--- config.mk ---
export PLATFORM = ihp-sg13g2
export DESIGN_NAME = regfile_dump
export DESIGN_NICKNAME = d
export VERILOG_FILES = /design/src/rtl/regfile_dump.sv
export SDC_FILE = /design/constraint.sdc
export NUM_CORES = 2
export LEC_CHECK = 0
export BUFFER_PORTS_ARGS = -buffer_cell sg13g2_buf_2
export CAP_MARGIN = 0
export CORE_AREA = 20 20 484 487
export DETAILED_ROUTE_END_ITERATION = 8
export DIE_AREA = 0 0 504 507
export GPL_ROUTABILITY_DRIVEN = 0
export PLACE_DENSITY = 0.79
export REMOVE_ABC_BUFFERS = 1
export SYNTH_ARGS = -nofsm -noshare
export SYNTH_HDL_FRONTEND = slang
export SYNTH_SLANG_ARGS = --single-unit
--- constraint.sdc ---
create_clock -name clk12 -period 20.4 [get_ports clk12]
set_clock_uncertainty 0.15 [all_clocks]
set_input_delay 0 -clock clk12 [delete_from_list [all_inputs] [get_ports clk12]]
set_output_delay 0 -clock clk12 [all_outputs]
set_load 0.01 [all_outputs]
--- src/rtl/regfile_dump.sv ---
// Register file with NUM_RD registered read ports, one write port and a UART
// dump engine that streams full or dirty-only framed, XOR-checksummed snapshots.
module regfile_dump #(
  parameter int          NUM_REGS = 32,
  parameter int          XLEN     = 32,
  parameter int          NUM_RD   = 2,
  parameter bit          ZERO_REG = 1'b1,
  parameter logic [7:0]  HEADER   = 8'hA5,
  parameter int          AW       = $clog2(NUM_REGS)
) (
  input  logic                     clk12,
  input  logic                     rst,
  input  logic                     wr_en,
  input  logic [AW-1:0]            wr_addr,
  input  logic [XLEN-1:0]          wr_data,
  input  logic [NUM_RD*AW-1:0]     rd_addr,
  output logic [NUM_RD*XLEN-1:0]   rd_data,
  input  logic                     dump_req,
  input  logic                     dump_mode,
  output logic [7:0]               tx_data,
  output logic                     tx_start,
  input  logic                     tx_ready,
  output logic                     busy,
  output logic                     dump_done
);

  localparam int NB = XLEN / 8;
  localparam int BW = (NB > 1) ? $clog2(NB) : 1;
  localparam logic [AW-1:0] LAST_REG  = AW'(NUM_REGS - 1);
  localparam logic [BW-1:0] LAST_BYTE = BW'(NB - 1);

  typedef enum logic [2:0] {IDLE, SCAN, LOAD, START, WAIT} state_t;
  typedef enum logic [1:0] {K_HDR, K_IDX, K_DATA, K_CSUM} kind_t;
  typedef enum logic [2:0] {LD_NONE, LD_HDR, LD_IDX, LD_DATA, LD_CSUM} ld_t;

  logic [XLEN-1:0] regs [NUM_REGS];
  logic [NUM_REGS-1:0] dirty;
  state_t state, state_next;
  kind_t  kind, kind_next;
  ld_t    ld;
  logic mode, mode_next, pend, pend_next, pend_mode, pend_mode_next;
  logic [AW-1:0] reg_idx, reg_next;
  logic [BW-1:0] byte_idx, byte_next;
  logic [7:0] csum, csum_next, data_next;
  logic clr_en, done_next, wr_ok;

  function automatic logic [7:0] get_byte(input logic [XLEN-1:0] word, input logic [BW-1:0] idx);
    return 8'(word >> (32'd8 * 32'(idx)));
  endfunction

  assign wr_ok = wr_en && (int'(wr_addr) < NUM_REGS) &&
                 !((ZERO_REG == 1'b1) && (wr_addr == {AW{1'b0}}));

  // Register storage and registered read ports (reads see the pre-write value).
  always_ff @(posedge clk12 or posedge rst) begin
    if (rst) begin
      for (int r = 0; r < NUM_REGS; r++) regs[r] <= {XLEN{1'b0}};
      rd_data <= {(NUM_RD*XLEN){1'b0}};
    end else begin
      if (wr_ok) regs[wr_addr] <= wr_data;
      for (int k = 0; k < NUM_RD; k++)
        rd_data[k*XLEN +: XLEN] <= (int'(rd_addr[k*AW +: AW]) < NUM_REGS) ?
                                   regs[rd_addr[k*AW +: AW]] : {XLEN{1'b0}};
    end
  end

  // Dirty tracking: a write in the same cycle as the clear keeps the bit set.
  always_ff @(posedge clk12 or posedge rst) begin
    if (rst) begin
      dirty <= {NUM_REGS{1'b0}};
    end else begin
      for (int r = 0; r < NUM_REGS; r++) begin
        if (wr_ok && (wr_addr == AW'(r))) dirty[r] <= 1'b1;
        else if (clr_en && (reg_next == AW'(r))) dirty[r] <= 1'b0;
        else dirty[r] <= dirty[r];
      end
    end
  end

  // Next-state logic: first decide what to load next, then perform the load.
  always_comb begin
    state_next = state;    kind_next = kind;     mode_next = mode;
    pend_next  = pend;     pend_mode_next = pend_mode;
    reg_next   = reg_idx;  byte_next = byte_idx;
    csum_next  = csum;     data_next = tx_data;
    ld = LD_NONE; done_next = 1'b0; clr_en = 1'b0;

    if ((state != IDLE) && dump_req && !pend) begin
      pend_next = 1'b1;
      pend_mode_next = dump_mode;
    end else begin
      pend_next = pend;
    end

    case (state)
      IDLE: begin
        if (pend || dump_req) begin
          mode_next = pend ? pend_mode : dump_mode;
          pend_next = 1'b0;
          csum_next = 8'h00;
          reg_next  = {AW{1'b0}};
          byte_next = {BW{1'b0}};
          ld = LD_HDR;
        end else begin
          ld = LD_NONE;
        end
      end
      SCAN: begin
        if (dirty[reg_idx]) ld = LD_IDX;
        else if (reg_idx == LAST_REG) ld = LD_CSUM;
        else reg_next = reg_idx + AW'(1'b1);
      end
      LOAD:  state_next = START;
      START: begin
        if (!tx_ready) state_next = WAIT;
        else state_next = START;
      end
      WAIT: begin
        if (tx_ready) begin
          case (kind)
            K_HDR: begin
              if (mode) state_next = SCAN;
              else ld = LD_DATA;
            end
            K_IDX: ld = LD_DATA;
            K_DATA: begin
              if (byte_idx != LAST_BYTE) begin
                byte_next = byte_idx + BW'(1'b1);
                ld = LD_DATA;
              end else if (reg_idx == LAST_REG) begin
                ld = LD_CSUM;
              end else begin
                reg_next  = reg_idx + AW'(1'b1);
                byte_next = {BW{1'b0}};
                if (mode) state_next = SCAN;
                else ld = LD_DATA;
              end
            end
            K_CSUM: begin
              state_next = IDLE;
              done_next  = 1'b1;
            end
            default: state_next = IDLE;
          endcase
        end else begin
          state_next = WAIT;
        end
      end
      default: state_next = IDLE;
    endcase

    // Data bytes come from the live register file at load time.
    case (ld)
      LD_HDR:  begin data_next = HEADER; kind_next = K_HDR; state_next = LOAD; end
      LD_IDX:  begin
        data_next = 8'(reg_next); csum_next = csum ^ data_next;
        kind_next = K_IDX; state_next = LOAD;
      end
      LD_DATA: begin
        data_next = get_byte(regs[reg_next], byte_next); csum_next = csum ^ data_next;
        clr_en = (byte_next == {BW{1'b0}}); kind_next = K_DATA; state_next = LOAD;
      end
      LD_CSUM: begin data_next = csum; kind_next = K_CSUM; state_next = LOAD; end
      default: clr_en = 1'b0;
    endcase
  end

  // Engine state and registered outputs.
  always_ff @(posedge clk12 or posedge rst) begin
    if (rst) begin
      state <= IDLE; kind <= K_HDR; mode <= 1'b0;
      pend <= 1'b0; pend_mode <= 1'b0;
      reg_idx <= {AW{1'b0}}; byte_idx <= {BW{1'b0}}; csum <= 8'h00;
      tx_data <= 8'h00; tx_start <= 1'b0; busy <= 1'b0; dump_done <= 1'b0;
    end else begin
      state <= state_next; kind <= kind_next; mode <= mode_next;
      pend <= pend_next; pend_mode <= pend_mode_next;
      reg_idx <= reg_next; byte_idx <= byte_next; csum <= csum_next;
      tx_data   <= data_next;
      tx_start  <= (state_next == START);
      busy      <= (state_next != IDLE) || pend_next || done_next;
      dump_done <= done_next;
    end
  end

endmodule
## Yosys cells after proc, flatten, opt, wreduce, memory -nomap -nowiden

Index checks and enable logic that the tools add are counted.

| storage, ports and cells | value |
|---|---|
| bits of input ports | 53 |
| output and inout port bits | 75 |
| logic and storage cells | 408 |
| register bits after elaboration | 1154 |

| cells by class | value |
|---|---|
| eq/ne operators | 76 |
| reduce and logical (&&, ||, !) cells | 119 |
| shifts and indexed selects | 1 |
| bitwise operators | 6 |
| add/subtract/negate cells | 2 |
| $lt $le $gt $ge | 6 |
| multiplexer cells | 121 |

Operators with widths:

| cell | count |
|---|---|
| 1024-bit bitwise mux | 1 |
| 32-bit binary-select mux with 5-bit select | 3 |
| 32-bit two-way mux | 7 |
| 5-bit == test, second input constant | 33 |
| 32-bit demux with 5-bit select | 1 |
| 5-bit by 4-bit == test with 1-bit output, second input constant | 16 |
| 1-bit two-way mux | 74 |
| 1-bit logical AND | 68 |
| 2-bit nonzero test | 32 |
| 5-bit by 3-bit == test with 1-bit output, second input constant | 8 |
| 3-bit two-way mux | 11 |
| 8-bit one-hot mux with 4 select lines | 1 |
| 32-bit by 5-bit right shift with 8-bit output | 1 |
| 5-bit two-way mux | 6 |
| 3-bit one-hot mux with 3 select lines | 3 |
| 6-bit >= comparator, second input constant | 4 |
| 5-bit NOT with 6-bit output | 4 |
| 5-bit by 2-bit == test with 1-bit output, second input constant | 4 |
| 8-bit two-way mux | 2 |
| 8-bit one-hot mux with 2 select lines | 1 |
| 3-bit by 2-bit == test with 1-bit output, second input constant | 5 |
| 5-bit one-hot mux with 3 select lines | 1 |
| 2-bit two-way mux | 6 |
| 3-bit one-hot mux with 4 select lines | 1 |
| 25 further kinds | 38 |

## Longest topological paths before layout

| depth | value |
|---|---|
| word-level depth | 13 |
| gate-level depth with buffers | 24 |

## Worst setup path after synthesis

No wires, ideal clock.

| timing path | value |
|---|---|
| kind | flip-flop to flip-flop |
| start | register reg_idx[0] |
| end | register csum[4] |
| buffers on the path | 7 |
| arrival time | 2.472 ns |
| path slack | 17.649 ns |
| data required time | 20.121 ns |
| clock period less this slack | 2.751 ns |
| cell stages (with the launch flop) | 20 |
| cell sequence | dfrbpq_1 buf_16 mux2_1 mux4_1 nor4_1 a21oi_2 buf_8 a21o_1 buf_1 nand2_1 buf_8 buf_4 buf_8 buf_4 mux4_1 mux2_1 a221oi_1 nand3_1 and3_1 a22oi_1 |

| on the way | value |
|---|---|
| longest elaborated chain between the ends | 13 |
| elaborated cells between the ends (all ways) | 36 |
| those cells by class | add/sub: 1; eq/ne: 3; shift: 1; mux: 25; bitwise: 3; reduce/logical: 3 |

RTL lines:

| element | line | RTL |
|---|---|---|
| from (decl) | 42 | `logic [AW-1:0] reg_idx, reg_next;` |
| from (signal assigned) | 178 | `reg_idx <= reg_next; byte_idx <= byte_next; csum <= csum_next;` |
| 5-bit by 1-bit adder with 5-bit output or 5-bit == test (tied branches) | -- |  |
| 5-bit two-way mux | 110, 130 |  |
| 5-bit two-way mux | 127 | `if (byte_idx != LAST_BYTE) begin` |
| 5-bit two-way mux | 120 | `case (kind)` |
| 5-bit two-way mux | 119 | `if (tx_ready) begin` |
| 5-bit one-hot mux with 3 select lines | 95 | `case (state)` |
| 5-bit NOT with 6-bit output (implied by the code) | 160 | `data_next = get_byte(regs[reg_next], byte_next); csum_next = csum ^ data_next;` |
| 32-bit binary-select mux with 5-bit select | 160 |  |
| 32-bit two-way mux (implied by the code) (2 in a row) | 160 |  |
| 32-bit by 5-bit right shift with 8-bit output | 48 | `return 8'(word >> (32'd8 * 32'(idx)));` |
| 8-bit bitwise XOR | 160 |  |
| 8-bit one-hot mux with 2 select lines | 153 | `case (ld)` |
| to (signal assigned) | 178 |  |
| to (decl) | 44 | `logic [7:0] csum, csum_next, data_next;` |

Several ways; a longest one is shown, not always the timed one. The select of a mux whose other input is x is not followed.
A chain may end at the register's enable or synchronous reset.

## Worst setup path in the final report

| timing path | value |
|---|---|
| start | register reg_idx[0] |
| end | register csum[6] |

The elaborated chain is that of the path after synthesis.

==> impl_metrics.env <==
export IMPL_grt_ovfl_total=0
export IMPL_insertion_delay_ns=0.42
export IMPL_die_height_um=507
export IMPL_synth_seq_area_share=0.451
export IMPL_clockRootBuffer="buf_16"
export IMPL_status="finished with violations"
export IMPL_ys_flop_type="dfrbpq_1"
export IMPL_layout_cells_non_filler=5478
export IMPL_hold_violations=0
export IMPL_syn_to_final_growth_pct=10.1
export IMPL_antenna_found_initial=2
export IMPL_crit_fanout=8
export IMPL_worst_pin_slew_ns=1.45
export IMPL_peakVddDrop_uv=1900
export IMPL_cp_data_arrival_time_ns=5.44
export IMPL_cts_tree="done"
export IMPL_drive_above_1_share=0.0624
export IMPL_grt_pass1_wl_um=440000
export IMPL_fp_dieW_um=504
export IMPL_num_rows=122
export IMPL_hp_class="in2reg"
export IMPL_fin_crit_ns=5.30
export IMPL_drc=0
export IMPL_synthDistinctLibCells=37
export IMPL_r2r_end="csum[6]"
export IMPL_hp_start="wr_data[8]"
export IMPL_placed_area_um2=123000
export IMPL_grt_max_degree=17
export IMPL_worst_r2r_cell_count=22
export IMPL_wl_metal2_um=139000
export IMPL_cts_made_buffers=190
export IMPL_rrSetupSlack_ns=15.10
export IMPL_grt_pass1_vias=48076
export IMPL_relSlewSlack=0.420
export IMPL_worstSetupPathType="reg2reg"
export IMPL_drt_initial_drc_count=4089
export IMPL_io_buffers=127
export IMPL_worstPathRequired_ns=20.54
export IMPL_setup_viol=0
export IMPL_fanout_violations=2
export IMPL_wl_per_cell_um=57.0
export IMPL_vias=48173
export IMPL_cp_slowest_cell="buf_1"
export IMPL_powerDensity_nw_per_um2=63.1
export IMPL_min_period_over_period=0.260
export IMPL_hold_depth=3
export IMPL_clock_fmax_mhz=189
export IMPL_drv_slew=0
export IMPL_fin_tns_setup_ns=0
export IMPL_synth_top_cell_area_share=0.451
export IMPL_critical_path_cell_chain="buf_1 -> mux2_1 -> mux4_1 -> nor4_1 -> a21oi_2 -> nand3_1 -> nand2_1 -> buf_1 -> inv_4 -> buf_1 -> buf_1 -> buf_1 -> buf_1 -> buf_1 -> buf_1 -> mux4_1 -> nand2_1 -> nand3_1 -> a21oi_1 -> o21ai_1 -> nand4_1 -> mux2_1"
export IMPL_finalPower_mw=8.45
export IMPL_dp_hpwl_um=230000
export IMPL_die_area_um2=256000
export IMPL_yosys_warnings=1
export IMPL_cts_sinks=1121
export IMPL_finalHoldWorstSlack_ns=0.0669
export IMPL_metal3_length_um=152000
export IMPL_metal4_length_um=20200
export IMPL_synth_area_top_cells="dfrbpq_1, mux4_1, mux2_1"
export IMPL_grt_usage=0.152
export IMPL_dp_cells=5188
export IMPL_pin_count=128
export IMPL_ant_nets=0
export IMPL_syn_cell_area_um2=122000
export IMPL_ys_ff_latch=1121
export IMPL_end_kind="register"
export IMPL_core_um2=214000
export IMPL_holdPathEnd="regs[616]"
export IMPL_r2r_start="reg_idx[0]"
export IMPL_nWellTaps=0
export IMPL_crit_top_cell="buf_1"
export IMPL_h_tree_depth=5
export IMPL_postSynthAreaPerCell_um2=25.3
export IMPL_start_util=0.569
export IMPL_synth_common_cells="mux2_1, dfrbpq_1, mux4_1, buf_1, nand2_1"
export IMPL_vias_per_cell=8.79
export IMPL_critical_path_top_delay_family="buffers and inverters"
export IMPL_synthCells=4816
export IMPL_cap_violations=0
export IMPL_synth_most_common_cell="mux2_1"
export IMPL_p_leak_nw=6120
export IMPL_rsz0062_at_grt="false"
export IMPL_path_buf_inv=9
export IMPL_yosysTopAreaCell="dfrbpq_1"
export IMPL_nNetsFinal=5517
export IMPL_first_pass_iters=5
export IMPL_clk_pin_slew_ns=0.03
export IMPL_violations="max-fanout violations"
export IMPL_design_area_um2=134000
export IMPL_clockBufferDepth=4
export IMPL_postRouteWirelength_um=312000
export IMPL_start_kind="register"
export IMPL_cp_slowest_stage_delay_ns=0.42
kinds of logic after synthesis:
logic type / Yosys count / share of synthesized area
mux: 1980 / 0.417
flops: 1121 / 0.451
buf+inv: 697 / 0.0512
simple gates: 609 / 0.0437
compound gates: 409 / 0.0366
per-stage QoR:
stage                      util  setup WS (ns)
after floorplan               -           1.28
after global placement    0.577          15.33
after detailed placement  0.577          15.26
after CTS                 0.626          15.23
after global routing      0.626          14.95
final                     0.626          15.10
sequential cells by signal, indices dropped and copies added (netlist names):
signal and cells:
busy 1, byte_idx 2, csum 8, dirty 31
dump_done 1, kind 2, mode 1, pend 1
pend_mode 1, rd_data 64, reg_idx 5, regs 992
state 3, tx_data 8, tx_start 1
worst register-to-register path, stage by stage, from the launching register on:
cell,delay [ns]
dfrbpq_1,0.26
buf_1,0.31
mux2_1,0.23
mux4_1,0.22
nor4_1,0.19
a21oi_2,0.11
nand3_1,0.15
nand2_1,0.13
buf_1,0.27
inv_4,0.06
buf_1,0.29
buf_1,0.42
buf_1,0.38
buf_1,0.35
buf_1,0.35
buf_1,0.26
mux4_1,0.28
nand2_1,0.05
nand3_1,0.10
a21oi_1,0.21
o21ai_1,0.13
nand4_1,0.10
mux2_1,0.18
how the worst max path moves through the flow:
stage               start      end  slack (ns)  cells after the start
2_1_floorplan         rst     busy        1.28                      1
3_3_place_gp   reg_idx[0]  csum[6]       15.33                     22
3_5_place_dp   reg_idx[0]  csum[6]       15.26                     22
4_1_cts        reg_idx[0]  csum[6]       15.23                     22
5_1_grt        reg_idx[1]  csum[6]       14.95                     22
6_report       reg_idx[0]  csum[6]       15.10                     22
layout make-up:
cell class,count,area (um^2)
clock buffer,204,9250
sequential,1121,54900
timing repair buffer,1076,8800
clock inverter,1,5.44
inverter,77,432
fill,9230,79900
antenna,1,5.44
multi-input combinational,2998,60500
power by group:
group | internal [mW] | switching (mW) | total, mW
sequential | 3.56 | 0.307 | 3.86
combinational | 1.36 | 1.05 | 2.41
clock | 1.45 | 0.716 | 2.18
total | 6.37 | 2.07 | 8.45
cell usage in the layout, fill, tap and decap left out, drive strengths merged, types with 9 or more instances in the layout:
cell | Yosys | final
a21o | 42 | 42
a21oi | 81 | 81
a221oi | 81 | 81
a22oi | 82 | 82
and2 | 25 | 25
and3 | 18 | 18
buf | 620 | 1196
dfrbpq | 1121 | 1121
dlygate4sd3 | 0 | 84
inv | 77 | 78
mux2 | 1236 | 1236
mux4 | 744 | 744
nand2 | 176 | 176
nand2b | 39 | 39
nand3 | 80 | 80
nand3b | 11 | 11
nand4 | 23 | 23
nor2 | 88 | 88
nor2b | 51 | 51
nor3 | 66 | 66
nor4 | 10 | 10
o21ai | 123 | 123
or2 | 9 | 9
layer usage:
layer | up-vias | share of wire | GRT usage
Metal1 | 21529 | - | -
Metal2 | 24152 | 0.44 | 0.339
Metal3 | 2379 | 0.49 | 0.265
Metal4 | 113 | 0.065 | 0.0101
Metal5 | - | 0.0053 | 0.00203
what timing repair did:
action,CTS,global route
setup endpoints to repair,0,0
hold buffers,84,0
gates resized for setup,0,0
hold endpoints to repair,912,0
setup buffers,0,0
(Power assumes the default switching activity.)
